===== src/rtl/sccb_pkg.sv =====
// Shared SCCB definitions: FSM state codes, default device ID, bit-counter sizing.
// Imported by both the SCCB responder and the SCCB master.
package sccb_pkg;

    localparam logic [7:0] SCCB_DEV_ID = 8'h42;
    localparam int         BIT_CNT_W   = 4;
    localparam logic [BIT_CNT_W-1:0] LAST_BIT = 4'd8;

    typedef logic [2:0] sccb_state_t;

    localparam sccb_state_t ST_IDLE      = 3'd0;
    localparam sccb_state_t ST_ID        = 3'd1;
    localparam sccb_state_t ST_SUB       = 3'd2;
    localparam sccb_state_t ST_WDAT      = 3'd3;
    localparam sccb_state_t ST_RDAT      = 3'd4;
    localparam sccb_state_t ST_WAIT_STOP = 3'd5;

    function automatic logic [7:0] sccb_read_id(input logic [7:0] write_id);
        return write_id | 8'h01;
    endfunction

endpackage


===== src/rtl/sccb_slave_sync.sv =====
// Brings the asynchronous SCCB pins into the clk domain and produces registered
// edge and start/stop events together with the SDA level aligned to them.
module sccb_slave_sync #(
    parameter int SYNC_STAGES = 2
) (
    input  logic clk_i,
    input  logic rst_i,
    input  logic scl_i,
    input  logic sda_i,
    output logic scl_rise_o,
    output logic scl_fall_o,
    output logic start_o,
    output logic stop_o,
    output logic sda_o
);

    logic [SYNC_STAGES-1:0] scl_sync_q;
    logic [SYNC_STAGES-1:0] sda_sync_q;
    logic scl_hist_q;
    logic sda_hist_q;
    logic scl_rise_q;
    logic scl_fall_q;
    logic start_q;
    logic stop_q;
    logic sda_q;
    logic scl_now;
    logic sda_now;

    assign scl_now = scl_sync_q[SYNC_STAGES-1];
    assign sda_now = sda_sync_q[SYNC_STAGES-1];

    // Idle bus is high, so everything resets to 1 to avoid phantom edges.
    always_ff @(posedge clk_i) begin
        if (rst_i) begin
            scl_sync_q <= '1;
            sda_sync_q <= '1;
            scl_hist_q <= 1'b1;
            sda_hist_q <= 1'b1;
            scl_rise_q <= 1'b0;
            scl_fall_q <= 1'b0;
            start_q    <= 1'b0;
            stop_q     <= 1'b0;
            sda_q      <= 1'b1;
        end else begin
            scl_sync_q <= {scl_sync_q[SYNC_STAGES-2:0], scl_i};
            sda_sync_q <= {sda_sync_q[SYNC_STAGES-2:0], sda_i};
            scl_hist_q <= scl_now;
            sda_hist_q <= sda_now;
            scl_rise_q <= scl_now & ~scl_hist_q;
            scl_fall_q <= ~scl_now & scl_hist_q;
            start_q    <= scl_now & scl_hist_q & sda_hist_q & ~sda_now;
            stop_q     <= scl_now & scl_hist_q & ~sda_hist_q & sda_now;
            sda_q      <= sda_now;
        end
    end

    assign scl_rise_o = scl_rise_q;
    assign scl_fall_o = scl_fall_q;
    assign start_o    = start_q;
    assign stop_o     = stop_q;
    assign sda_o      = sda_q;

endmodule


===== src/rtl/sccb_slave.sv =====
// SCCB responder: decodes ID / sub-address / data phases from the bus and turns
// them into single-cycle register-file write strobes and read requests.
module sccb_slave
    import sccb_pkg::*;
#(
    parameter logic [7:0] DEV_ID      = SCCB_DEV_ID,
    parameter int         SYNC_STAGES = 2
) (
    input  logic       clk,
    input  logic       rst,
    input  logic       sclk,
    input  logic       sda_in,
    output logic       sda_out,
    output logic       sda_out_en,
    output logic [7:0] reg_addr,
    output logic [7:0] reg_wdata,
    output logic       reg_wr,
    output logic       reg_rd,
    input  logic [7:0] reg_rdata,
    output logic       busy
);

    logic scl_rise, scl_fall, bus_start, bus_stop, sda_bit;

    sccb_slave_sync #(.SYNC_STAGES(SYNC_STAGES)) u_sync (
        .clk_i      (clk),
        .rst_i      (rst),
        .scl_i      (sclk),
        .sda_i      (sda_in),
        .scl_rise_o (scl_rise),
        .scl_fall_o (scl_fall),
        .start_o    (bus_start),
        .stop_o     (bus_stop),
        .sda_o      (sda_bit)
    );

    sccb_state_t            state_q, state_d;
    logic [BIT_CNT_W-1:0]   cnt_q, cnt_d;
    logic [7:0]             shift_q, shift_d;
    logic [7:0]             tx_q, tx_d;
    logic [7:0]             addr_q, addr_d;
    logic [7:0]             wdata_q, wdata_d;
    logic                   wr_q, wr_d;
    logic                   rd_q, rd_d;
    logic                   rd_pend_q, rd_pend_d;
    logic                   out_q, out_d;
    logic                   out_en_q, out_en_d;
    logic                   busy_q, busy_d;

    // Bus start/stop outrank clock edges; the byte's ninth (X/NA) bit closes each phase.
    always_comb begin
        state_d   = state_q;
        cnt_d     = cnt_q;
        shift_d   = shift_q;
        tx_d      = tx_q;
        addr_d    = addr_q;
        wdata_d   = wdata_q;
        wr_d      = 1'b0;
        rd_d      = 1'b0;
        rd_pend_d = rd_q;
        out_d     = out_q;
        out_en_d  = out_en_q;
        busy_d    = busy_q;

        if (rd_pend_q) begin
            tx_d = reg_rdata;
        end

        if (bus_stop) begin
            state_d  = ST_IDLE;
            cnt_d    = '0;
            busy_d   = 1'b0;
            out_d    = 1'b1;
            out_en_d = 1'b0;
        end else if (bus_start) begin
            state_d  = ST_ID;
            cnt_d    = '0;
            busy_d   = 1'b1;
            out_d    = 1'b1;
            out_en_d = 1'b0;
        end else if ((state_q == ST_ID || state_q == ST_SUB || state_q == ST_WDAT) && scl_rise) begin
            if (cnt_q != LAST_BIT) begin
                shift_d = {shift_q[6:0], sda_bit};
                cnt_d   = cnt_q + 4'd1;
            end else begin
                cnt_d = '0;
                if (state_q == ST_ID) begin
                    if (shift_q == DEV_ID) begin
                        state_d = ST_SUB;
                    end else if (shift_q == sccb_read_id(DEV_ID)) begin
                        state_d = ST_RDAT;
                        rd_d    = 1'b1;
                    end else begin
                        state_d = ST_WAIT_STOP;
                    end
                end else if (state_q == ST_SUB) begin
                    addr_d  = shift_q;
                    state_d = ST_WDAT;
                end else begin
                    wdata_d = shift_q;
                    wr_d    = 1'b1;
                    state_d = ST_WAIT_STOP;
                end
            end
        end else if (state_q == ST_RDAT && scl_fall) begin
            if (cnt_q != LAST_BIT) begin
                out_d    = tx_q[7];
                tx_d     = {tx_q[6:0], 1'b0};
                out_en_d = 1'b1;
                cnt_d    = cnt_q + 4'd1;
            end else begin
                out_d    = 1'b1;
                out_en_d = 1'b0;
                cnt_d    = '0;
                state_d  = ST_WAIT_STOP;
            end
        end
    end

    always_ff @(posedge clk) begin
        if (rst) begin
            state_q   <= ST_IDLE;
            cnt_q     <= '0;
            shift_q   <= '0;
            tx_q      <= '0;
            addr_q    <= '0;
            wdata_q   <= '0;
            wr_q      <= 1'b0;
            rd_q      <= 1'b0;
            rd_pend_q <= 1'b0;
            out_q     <= 1'b1;
            out_en_q  <= 1'b0;
            busy_q    <= 1'b0;
        end else begin
            state_q   <= state_d;
            cnt_q     <= cnt_d;
            shift_q   <= shift_d;
            tx_q      <= tx_d;
            addr_q    <= addr_d;
            wdata_q   <= wdata_d;
            wr_q      <= wr_d;
            rd_q      <= rd_d;
            rd_pend_q <= rd_pend_d;
            out_q     <= out_d;
            out_en_q  <= out_en_d;
            busy_q    <= busy_d;
        end
    end

    assign sda_out    = out_q;
    assign sda_out_en = out_en_q;
    assign reg_addr   = addr_q;
    assign reg_wdata  = wdata_q;
    assign reg_wr     = wr_q;
    assign reg_rd     = rd_q;
    assign busy       = busy_q;

endmodule


===== config.mk =====
export PLATFORM = ihp-sg13g2
export DESIGN_NAME = sccb_slave
export DESIGN_NICKNAME = d
export VERILOG_FILES = /design/src/rtl/sccb_pkg.sv /design/src/rtl/sccb_slave_sync.sv /design/src/rtl/sccb_slave.sv
export SDC_FILE = /design/constraint.sdc
export NUM_CORES = 1
export LEC_CHECK = 0
export BUFFER_PORTS_ARGS = -buffer_cell sg13g2_buf_4
export CAP_MARGIN = 40
export CORE_MARGIN = 20
export CORE_UTILIZATION = 45
export CTS_BUF_LIST = sg13g2_buf_2
export CTS_CLUSTER_DIAMETER = 120
export CTS_CLUSTER_SIZE = 4
export DETAILED_ROUTE_END_ITERATION = 8
export PLACE_DENSITY = 0.66
export SYNTH_ARGS = -nofsm -noshare
export SYNTH_HDL_FRONTEND = slang
export SYNTH_SLANG_ARGS = --single-unit

===== constraint.sdc =====
create_clock -name clk -period 1 [get_ports clk]
set_input_delay 0.2 -clock clk [delete_from_list [all_inputs] [get_ports clk]]
set_output_delay 0.2 -clock clk [all_outputs]
set_load 0.005 [all_outputs]

# After elaboration in Yosys (flattened, before gate mapping)
# Index checks and enable logic that the tools add are counted.
[op_classes]
n_addsub = 1
eq_ne = 8
muxes = 22
bitwise = 17
reduce_logical = 16
[ops]
columns = ["cell", "n"]
rows = [
  ["2-to-1 mux 8 bit", 6],
  ["2-to-1 mux 3 bit", 7],
  ["equality test 8 x 7 -> 1 bit (second input constant)", 2],
  ["2-to-1 mux 4 bit", 3],
  ["AND reduction 6 bit", 2],
  ["NOT 1 bit", 10],
  ["bitwise AND 1 bit", 7],
  ["OR reduction 7 bit", 1],
  ["equality test 3 x 2 -> 1 bit (second input constant)", 2],
  ["2-to-1 mux 1 bit", 6],
  ["AND reduction 2 bit", 3],
  ["OR reduction 6 bit", 1],
  ["adder 4 x 1 -> 4 bit (second input constant)", 1],
  ["!= test 4 bit (second input constant)", 1],
  ["AND reduction 4 bit", 1],
  ["equality test 3 x 1 -> 1 bit (second input constant)", 1],
  ["equality test 3 bit (second input constant)", 1],
  ["nonzero test 3 bit", 1],
  ["OR reduction 3 bit", 1],
  ["logical AND 1 bit", 2],
  ["logical OR 1 bit", 2],
  ["!= test 2 x 1 -> 1 bit (second input constant)", 1],
  ["nonzero test 2 bit", 1],
  ["OR reduction 2 bit", 1],
]
[word_totals]
ff_bits = 55
in_bits = 12
word_cells = 85

# Depth between registers and ports, before layout
# Gate-level depths: netlist of the first run.
[depth]
depth_word = 7
ltp_mapped = 6

# Modules after synthesis
# From an unflattened synthesis of the first run, not the netlist that was laid out.
[hier_totals]
hier_cells = 260
hier_area_um2 = 4800.9
[by_module_without_submodules]
columns = ["module", "n_inst", "cells_per_inst", "area_per_inst_um2"]
rows = [
  ["sccb_slave", 1, 234, 4169.5],
  ["sccb_slave_sync", 1, 26, 631.4],
]

# Worst setup path before layout of the first run
# OpenSTA, ideal clock, no wires.
[synth_timing]
path_kind = "register to register"
startpoint = "register cnt_q[1]"
endpoint = "register addr_q[5] (netlist: reg_addr[5])"
setup_ps = 126
t_arrival_ps = 968
t_required_ps = 874
slack_ps = -94
stages_incl_launch_ff = 7
n_path_buf = 1
path_cell_list = "dfrbpq_1 nor2_2 nand3b_1 nor4_2 buf_8 nand2b_1 a21oi_1"
[synth_between]
elab_chain_len = 3
[synth_rtl]
columns = ["element", "line", "text"]
rows = [
  ["from (decl)", "sccb_slave.sv:38", "logic [BIT_CNT_W-1:0] cnt_q, cnt_d;"],
  ["from (signal assigned)", "sccb_slave.sv:136", "cnt_q <= cnt_d;"],
  ["!= test 4 bit", "sccb_slave.sv:82", "if (cnt_q != LAST_BIT) begin"],
  ["NOT 1 bit (no line)", "n/a", ""],
  ["AND reduction 6 bit (no line)", "n/a", ""],
  ["to (signal assigned)", "sccb_slave.sv:139", "addr_q <= addr_d;"],
  ["to (decl)", "sccb_slave.sv:41", "logic [7:0] addr_q, addr_d;"],
]
# No other way between the ends.
# A chain may end at the register's enable or synchronous reset.

# Worst setup path in the final report of the first run
[layout_timing]
startpoint = "register u_sync.scl_rise_q (netlist: u_sync.scl_rise_o)"
endpoint = "register addr_q[5] (netlist: reg_addr[5])"
[layout_between]
elab_chain_len = 2
[layout_rtl]
columns = ["element", "line", "text"]
rows = [
  ["from (decl)", "sccb_slave_sync.sv:21", "logic scl_rise_q;"],
  ["from (signal assigned)", "sccb_slave_sync.sv:49", "scl_rise_q <= scl_now & ~scl_hist_q;"],
  ["logical AND 1 bit", "sccb_slave.sv:81", "end else if ((state_q == ST_ID || state_q == ST_SUB || state_q == ST_WDAT) && scl_rise) begin"],
  ["AND reduction 6 bit (no line)", "n/a", ""],
]
# No other way between the ends.

==> flow_metrics.py, run 1 <==
metrics = {
    "outcome": {
        "status": "finished, violations left",
        "violations": "setup timing",
    },
    "detailed_routing": {
        "wl_um": 8020,
        "via_count": 2001,
        "viasPerCell": 5.05,
        "drt_iter0_markers": 104,
        "wl_per_cell_um": 20.3,
        "drc_errors": 0,
        "ant_nets": 0,
        "firstDrtPassIters": 4,
    },
    "critical_path": {
        "cpMaxStageDelayCell": "nor4_2",
        "crit_path_end": "reg_addr[5]",
        "r2r-start": "u_sync.scl_rise_o",
        "critPathLaunch": "u_sync.scl_rise_o",
        "critPathMaxFanout": 8,
        "crit_type": "register to register",
        "cp_cell_sequence": "nor2b_2 -> nand2_2 -> nor4_2 -> buf_8 -> buf_16 -> nand2b_1 -> a21oi_2",
        "cpPeakStageDelay_ns": 0.21,
        "worst-r2r-setup-slack_ns": -0.08,
        "reg2reg_depth": 7,
        "r2r-end": "reg_addr[5]",
        "start_kind": "register",
        "arrival_ns": 1.23,
        "worstPathRequired_ns": 1.16,
        "cp-end-kind": "register",
    },
    "synthesis": {
        "avgSynthCellArea_um2": 18.4,
        "synth-seq-cells": 55,
        "synth_commonest_cells": "dfrbpq_1 (55), nand2_1 (33), a21oi_1 (26)",
        "yosysMostFrequentCell": "dfrbpq_1",
        "ys_seq_area_frac": 0.595,
        "yosys.area.top_type_share": 0.595,
        "synth-main-ff-cell": "dfrbpq_1",
        "ys_top_cells_by_area": "dfrbpq_1 (59%), mux2_1 (5.6%), nand2_1 (5.3%)",
        "ys_warn_count": 1,
        "syn-cell-area_mm2": 0.00453,
        "yosysTopAreaCell": "dfrbpq_1",
        "ys_types": 29,
        "netlist_instances": 246,
    },
    "die": {
        "io_pins": 33,
        "die_w_um": 140,
        "die_height_um": 140,
        "n_tap_cell": 0,
        "start_util": 0.480,
        "core.rowCount": 25,
        "die-area_mm2": 0.0197,
        "coreArea_mm2": 0.00943,
    },
    "timing": {
        "min_period_over_period": 1.08,
        "timing.setup.tns_ns": -0.835,
        "fin_ws_ns": -0.0779,
        "hold_violations": 0,
        "slew_headroom": 0.919,
        "finClkSkew_ns": 0.0110,
        "layout_min_cycle_time_ns": 1.08,
        "tightest_slew_ns": 0.203,
        "setup_viol": 27,
        "fmax_mhz": 928,
        "timing.hold.ws_ns": 0.0886,
        "fanout_violations": 0,
        "slew_violations": 0,
        "rsz0062_at_grt": "yes",
    },
    "finish": {
        "fin_area_mm2": 0.00632,
        "layout-area-overhead-vs-synth_pct": 39.4,
        "n_antenna_cell": 0,
        "finalNonFillerCells": 396,
        "nFillCells": 468,
        "drive_gt1_frac": 0.364,
        "utilization": 0.669,
        "final_nets": 403,
    },
    "power": {
        "power.density_mw_per_mm2": 601,
        "p_leak_nw": 230,
        "finalPower_mw": 3.79,
        "irDropWorstVdd_v": 0.00540,
    },
    "clock_network": {
        "cts_buffers": 9,
        "clk_pin_slew_ns": 0.09,
        "ctsHtreeMaxLevel": 3,
        "clk_path_buf_depth": 2,
        "cts-root-buf": "buf_2",
        "clk_latency_ns": 0.27,
        "cts_tree": "done",
        "cts.sinks": 55,
    },
    "grt": {
        "track_usage": 0.0569,
        "grt_max_degree": 9,
        "grt_first_pass_wirelength_um": 12400,
        "grt_pass1_vias": 2027,
        "grt_antenna_before_repair": 0,
        "grt_overflow_total": 0,
    },
    "placed_design": {
        "place_inst": 366,
        "dp_slack_ns": -0.0966,
        "portBuffers": 32,
        "place_congestion": 0.501,
        "placed_cell_area_mm2": 0.00570,
        "dpl.hpwl_um": 5750,
    },
    "job": {
        "drv_cap": 0,
    },
    "min_path": {
        "hp-class": "input port to register",
    },
}
==> cell families after synthesis <==
group / Yosys count / synth area share
other: 1 / 0.00160
XOR/XNOR: 3 / 0.00961
AND/OR/NAND/NOR: 125 / 0.245
buffers and inverters: 20 / 0.0360
flip-flops: 55 / 0.595
multiplexers: 14 / 0.0561
AO/OA/AOI/OAI: 28 / 0.0573
==> how the worst min path moves through the flow <==
stage               cells after the start  slack [ns]              endpoint              start
floorplan                               1        0.24         u_sync.stop_o  u_sync.sda_hist_q
global placement                        1        0.24         u_sync.stop_o  u_sync.sda_hist_q
detailed placement                      1        0.25         u_sync.stop_o  u_sync.sda_hist_q
CTS                                     2        0.08     u_sync.scl_rise_o                rst
global route                            2        0.06  u_sync.sda_sync_q[0]             sda_in
finish                                  2        0.09     u_sync.scl_rise_o                rst
==> registers in the layout, indices dropped and copies added, names as in the netlist <==
name / flops
rd_pend_q: 1
reg_wr: 1
u_sync.scl_sync_q: 2
state_q: 3
reg_wdata: 8
u_sync.stop_o: 1
u_sync.scl_fall_o: 1
tx_q: 8
busy: 1
u_sync.scl_rise_o: 1
sda_out: 1
u_sync.scl_hist_q: 1
reg_addr: 8
cnt_q: 4
sda_out_en: 1
shift_q: 8
u_sync.sda_sync_q: 2
u_sync.start_o: 1
u_sync.sda_hist_q: 1
reg_rd: 1
==> where the power goes <==
group	switching (mW)	internal [mW]
Sequential	0.00432	2.92
Combinational	0.0651	0.0403
Clock	0.467	0.296
Total	0.537	3.26
==> cell type report <==
class	instances	area [µm²]	share of cell area
Tie cell	55	399	0.0632
Clock buffer	15	136	0.0215
Clock inverter	1	5.44	0.000862
Sequential cell	55	2710	0.428
Timing Repair Buffer	91	1030	0.164
Inverter	9	50.8	0.00804
Multi-Input combinational cell	170	1980	0.314
==> layer usage <==
layer | vias up | global-route usage | share of wire | wire (µm)
Metal1 | 1104 | - | - | -
Metal2 | 857 | 0.144 | 0.55 | 4390
Metal3 | 40 | 0.0898 | 0.43 | 3460
Metal4 | 0 | 0 | 0.021 | 167
Metal5 | - | 0 | 0 | 0
==> cell usage in the layout (no fill, tap or decap), types with 2 or more instances in the layout <==
cell type  instances
tiehi             55
dfrbpq_1          49
buf_1             44
buf_4             33
nand2_2           24
buf_2             23
nor2_2            18
a21oi_2           14
mux2_1            13
a21oi_1           12
or2_1             10
nand2_1           10
nor3_2            10
nor2b_1            9
inv_1              9
nand2b_1           9
nor3_1             6
nor2_1             6
dfrbpq_2           6
buf_8              5
nor4_2             4
and2_1             4
nand4_1            3
nand3b_1           2
nand3_1            2
xor2_1             2
==> critical path: cells and delay by family (launching register included) <==
| family | cells | cell delay (ns) |
|---|---|---|
| compound gates | 1 | 0.06 |
| buf+inv | 2 | 0.22 |
| flops | 1 | 0.20 |
| simple gates | 4 | 0.50 |
==> timing repair <==
action,4_1_cts,5_1_grt
endpoints found under the setup margin,38,41
gates resized for setup,43,40
setup buffers,7,8
hold buffers,0,0
pin swaps,33,26
No activity file was read; power rests on OpenSTA's default activity.
==> inputs of run 2 (changes only) <==
- CELL_PAD_IN_SITES_DETAIL_PLACEMENT: default -> 1
- CELL_PAD_IN_SITES_GLOBAL_PLACEMENT: default -> 2
- CORE_UTILIZATION: 45 -> 36
- PLACE_DENSITY: 0.66 -> 0.75
==> run 2 against run 1 <==
Effect of this change:
- the flow still finishes with violations (setup timing)
- setup slack improved by 0.0048 ns
- combinational power grew 4%
- final area is 2.5% lower
- sequential share of layout area is 1.1 points higher
- core utilization decreased by 15 points
- maximum frequency up 0.45%
- total power is 0.22% higher
- register-to-register slack about the same
- worst hold slack gained 0.015 ns
- critical endpoint is now reg_addr[1]
- largest cell class unchanged
==> flow_metrics.py, run 2 (synthesized netlist as in run 1, its figures left out) <==
metrics = {
    "outcome": {
        "status": "finished, violations left",
        "violations": "setup timing",
    },
    "finish": {
        "utilization": 0.520,
        "final_nets": 399,
        "multi_input_area_mm2": 0.00185,
        "layout-area-overhead-vs-synth_pct": 36.0,
        "nFillCells": 801,
        "register_area_mm2": 0.00271,
        "n_antenna_cell": 0,
        "mostFrequentLayoutCell": "tiehi",
        "final_cell_mix": "tiehi (55), dfrbpq_1 (49), buf_1 (38)",
        "drive_gt1_frac": 0.296,
    },
    "placed_design": {
        "place_congestion": 0.502,
        "portBuffers": 32,
        "dp_slack_ns": -0.0855,
        "dpl.hpwl_um": 6270,
    },
    "grt": {
        "grt_first_pass_wirelength_um": 12800,
        "grt_max_degree": 9,
        "grt_overflow_total": 0,
        "grt_antenna_before_repair": 0,
        "track_usage": 0.0485,
        "grt_pass1_vias": 2076,
    },
    "min_path": {
        "hold_depth": 2,
        "hp-start": "sclk",
        "whs_endpoint": "u_sync.scl_sync_q[0]",
        "hp-class": "input port to register",
    },
    "clock_network": {
        "cts_tree": "done",
        "clk_path_buf_depth": 2,
        "cts_buffers": 9,
        "cts_hold_buf": 0,
        "clk_pin_slew_ns": 0.09,
        "ctsHtreeMaxLevel": 3,
        "cts-root-buf": "buf_2",
        "clk_latency_ns": 0.27,
        "cts.sinks": 55,
    },
    "power": {
        "p_leak_nw": 350,
        "power.density_mw_per_mm2": 617,
        "irDropWorstVdd_v": 0.00398,
    },
    "detailed_routing": {
        "ant_nets": 0,
        "viasPerCell": 4.96,
        "drt_iter0_markers": 52,
        "via_count": 1944,
        "wl_per_cell_um": 21.1,
        "drc_errors": 0,
        "wl_um": 8270,
        "firstDrtPassIters": 4,
    },
    "critical_path": {
        "arrival_ns": 1.23,
        "crit_type": "register to register",
        "cp-end-kind": "register",
        "worst-r2r-setup-slack_ns": -0.07,
        "r2r-start": "u_sync.scl_rise_o",
        "start_kind": "register",
        "critPathMaxFanout": 7,
        "reg2reg_depth": 7,
        "r2r-end": "reg_addr[1]",
        "worstPathRequired_ns": 1.16,
    },
    "die": {
        "coreArea_mm2": 0.0118,
        "die_height_um": 152,
        "n_tap_cell": 0,
        "die_w_um": 152,
        "die-area_mm2": 0.0232,
        "io_pins": 33,
        "core.rowCount": 28,
        "start_util": 0.383,
    },
    "timing": {
        "fanout_violations": 0,
        "slew_violations": 0,
        "setup_viol": 25,
        "min_period_over_period": 1.07,
        "tightest_slew_ns": 0.233,
        "rsz0062_at_grt": "yes",
        "slew_headroom": 0.907,
        "hold_violations": 0,
        "layout_min_cycle_time_ns": 1.07,
        "fin_ws_ns": -0.0731,
        "finClkSkew_ns": 0.0112,
        "fmax_mhz": 932,
    },
    "job": {
        "drv_cap": 0,
    },
}
## run 2: changes by cell type in the layout (fill, tap and decap cells not counted), sizes merged
cell,change
buf,-4
## run 2: power by group
group | internal (mW) | switching [mW] | total [mW]
combinational | 0.0458 | 0.0631 | 0.109
sequential | 2.92 | 0.00469 | 2.92
clock | 0.296 | 0.472 | 0.769
total | 3.26 | 0.540 | 3.80
## run 2: critical path, stage by stage (launching register included)
cell	delay, ns
dfrbpq_1	0.20
nor2b_2	0.13
nand2_2	0.07
nor4_2	0.20
buf_8	0.14
buf_2	0.08
nand2b_1	0.08
a21oi_2	0.06
## run 2: layout make-up
type,instances,area share
sequential,55,0.439
clock inverter,1,0.000884
tie,55,0.0648
timing repair buffer,87,0.165
inverter,9,0.00825
multi-input combinational,170,0.300
clock buffer,15,0.0221
## run 2: how the worst max path moves through the flow
stage | startpoint | end | slack, ns | cells past startpoint
final | u_sync.scl_rise_o | reg_addr[1] | -0.07 | 7
after global routing | cnt_q[1] | reg_wdata[3] | -0.14 | 5
after CTS | cnt_q[1] | reg_addr[0] | -0.06 | 7
after detailed placement | u_sync.scl_rise_o | reg_addr[6] | -0.09 | 7
after global placement | u_sync.scl_rise_o | state_q[1] | -0.08 | 6
after floorplan | cnt_q[2] | reg_addr[5] | -0.04 | 6
## run 2: routing by layer
metal   vias to the layer above  wire [µm]  GRT usage
Metal1                     1098          -          -
Metal4                        0         65          0
Metal2                      834       4580      0.117
Metal5                        -          0          0
Metal3                       12       3630     0.0805
## run 2: metrics by stage
stage                     TNS [ns]  instance area [µm²]  hold slack (ns)  total power, mW  cells
after floorplan             -0.341                 4930            0.235             3.05    300
after global placement      -0.806                 5710            0.242             3.10    363
after detailed placement     -1.48                 5710            0.243             3.10    363
after CTS                   -0.330                 5960           0.0828             3.83    383
after global routing         -3.47                 6160           0.0479             3.93    392
final                        -1.14                 6160            0.104             3.80    392
## run 2: what timing repair did
action / 4_1_cts / 5_1_grt
setup buffers: 4 / 11
hold endpoints to repair: 0 / 0
pin swaps: 7 / 17
resized for setup: 20 / 32
endpoints found under the setup margin: 38 / 39
==> inputs of run 3 (changes only) <==
==> constraint.sdc (replaced) <==
create_clock -name clk -period 1 [get_ports clk]
set_input_delay 0.1 -clock clk [delete_from_list [all_inputs] [get_ports clk]]
set_output_delay 0.1 -clock clk [all_outputs]
set_load 0.005 [all_outputs]
==> run 3 against run 2 <==
Effect of this change:
- the flow still finishes with violations (setup timing)
- via count shrank 1.1%
- maximum frequency is 1.7% lower
- clock skew is 0.0030 ns higher
- first-iteration DRC count increased by 31%
- die area unchanged
- total power fell by 3.6%
- setup slack worse by 0.018 ns
- register-to-register slack lost 0.02 ns
- final area increased by 0.80%
- non-clock buffer count rose by 5
- core utilization is 0.41 points higher
- critical endpoint is now shift_q[4]
==> flow_metrics.py, run 3 (synthesized netlist as in run 1, its figures left out) <==
metrics = {
    "outcome": {
        "status": "finished, violations left",
        "violations": "setup timing",
    },
    "critical_path": {
        "cp_cell_sequence": "buf_1 -> nor4_2 -> or3_1 -> buf_8 -> mux2_1 -> nor2b_1",
        "crit_type": "register to register",
        "path_buf_inv": 2,
        "critPathMaxFanout": 8,
        "arrival_ns": 1.25,
        "worstPathRequired_ns": 1.16,
        "cpPeakStageDelay_ns": 0.22,
        "cpLargestDelayFamily": "simple AND/OR/NAND/NOR gates",
        "start_kind": "register",
        "cpMaxStageDelayCell": "dfrbpq_2",
        "cp-end-kind": "register",
    },
    "clock_network": {
        "clk_latency_ns": 0.27,
        "cts_tree": "done",
        "cts.sinks": 55,
        "clk_path_buf_depth": 2,
        "cts_buffers": 9,
        "cts-root-buf": "buf_2",
        "ctsHtreeMaxLevel": 3,
        "clk_pin_slew_ns": 0.08,
    },
    "grt": {
        "grt_antenna_before_repair": 0,
        "grt_overflow_total": 0,
        "grt_pass1_vias": 2191,
        "grt_first_pass_wirelength_um": 14000,
        "track_usage": 0.0533,
        "grt_max_degree": 9,
    },
    "detailed_routing": {
        "wl_metal2_um": 4910,
        "firstDrtPassIters": 4,
        "wl_metal4_um": 63,
        "dr_wl_metal3_um": 3610,
        "wl_um": 8580,
        "route.top_layer_used": "Metal4",
        "viasPerCell": 4.92,
        "wl_per_cell_um": 21.9,
        "drc_errors": 0,
        "drt_iter0_markers": 68,
        "ant_nets": 0,
        "via_count": 1922,
    },
    "timing": {
        "layout_min_cycle_time_ns": 1.09,
        "hold_violations": 0,
        "setup_viol": 37,
        "slew_headroom": 0.914,
        "slew_violations": 0,
        "min_period_over_period": 1.09,
        "finClkSkew_ns": 0.0142,
        "timing.setup.tns_ns": -1.90,
        "tightest_slew_ns": 0.216,
        "fin_ws_ns": -0.0912,
        "fanout_violations": 0,
        "fmax_mhz": 916,
        "rsz0062_at_grt": "yes",
    },
    "die": {
        "die-area_mm2": 0.0232,
        "core.rowCount": 28,
        "io_pins": 33,
        "start_util": 0.383,
        "coreArea_mm2": 0.0118,
        "die_w_um": 152,
        "n_tap_cell": 0,
        "die_height_um": 152,
    },
    "power": {
        "power.density_mw_per_mm2": 590,
        "finalPower_mw": 3.67,
        "p_leak_nw": 353,
        "irDropWorstVdd_v": 0.00671,
    },
    "placed_design": {
        "dpl.hpwl_um": 6440,
        "place_inst": 362,
        "dp_slack_ns": -0.105,
        "place_congestion": 0.503,
        "portBuffers": 32,
    },
    "finish": {
        "layout-area-overhead-vs-synth_pct": 37.0,
        "nFillCells": 790,
        "finalNonFillerCells": 391,
        "final_cell_mix": "tiehi (55), dfrbpq_1 (50), buf_1 (43)",
        "mostFrequentLayoutCell": "tiehi",
        "drive_gt1_frac": 0.294,
        "final_nets": 404,
        "utilization": 0.525,
        "n_antenna_cell": 0,
    },
    "job": {
        "drv_cap": 0,
    },
    "min_path": {
        "hp-class": "input port to register",
    },
}
[run 3: power by group]
| group | internal (mW) | switching [mW] |
|---|---|---|
| Combinational | 0.0446 | 0.0642 |
| Sequential | 2.92 | 0.00431 |
| Clock | 0.183 | 0.445 |
[run 3: worst min-delay path, delay by kind of cell]
kind	cells	cell delay, ns
buffers and inverters	1	0.09
AOI/OAI and AO/OA	1	0.04
and+or+nand+nor	1	0.09
[run 3: path summary, 6_finish.rpt]
kind | start | to | slack (ns) | depth (start not counted)
setup / recovery | cnt_q[2] | shift_q[4] | -0.09 | 6
hold / removal | rst | busy | 0.08 | 3
setup reg to reg | cnt_q[2] | shift_q[4] | -0.09 | 6
hold reg to reg | u_sync.sda_hist_q | u_sync.stop_o | 0.26 | 1
[run 3: layout make-up]
| class | count | area [µm²] | share of cell area |
|---|---|---|---|
| tie cells | 55 | 399 | 0.0643 |
| multi-input cells | 170 | 1880 | 0.303 |
| repair buffers | 92 | 1090 | 0.175 |
| clock inverters | 1 | 5.44 | 0.000877 |
| flip-flops and latches | 55 | 2700 | 0.435 |
| clock buffers | 9 | 81.6 | 0.0132 |
| inverters | 9 | 50.8 | 0.00818 |
[run 3: repair_timing]
action,CTS,global route
pin swaps,27,9
setup buffers,17,6
hold endpoints to repair,2,1
hold buffers,2,1
endpoints found under the setup margin,39,43
gates resized for setup,41,20
[run 3: routing by layer]
metal,up-vias,global-route usage
Metal3,12,0.0843
Metal1,1095,-
Metal4,0,0
Metal2,815,0.135
Metal5,-,0
[run 3: per-stage QoR]
step                area, µm²  hold WS [ns]
global placement         5670         0.240
global route             6210        0.0560
finish                   6210        0.0763
detailed placement       5670         0.242
CTS                      6100        0.0112
floorplan                4930         0.205
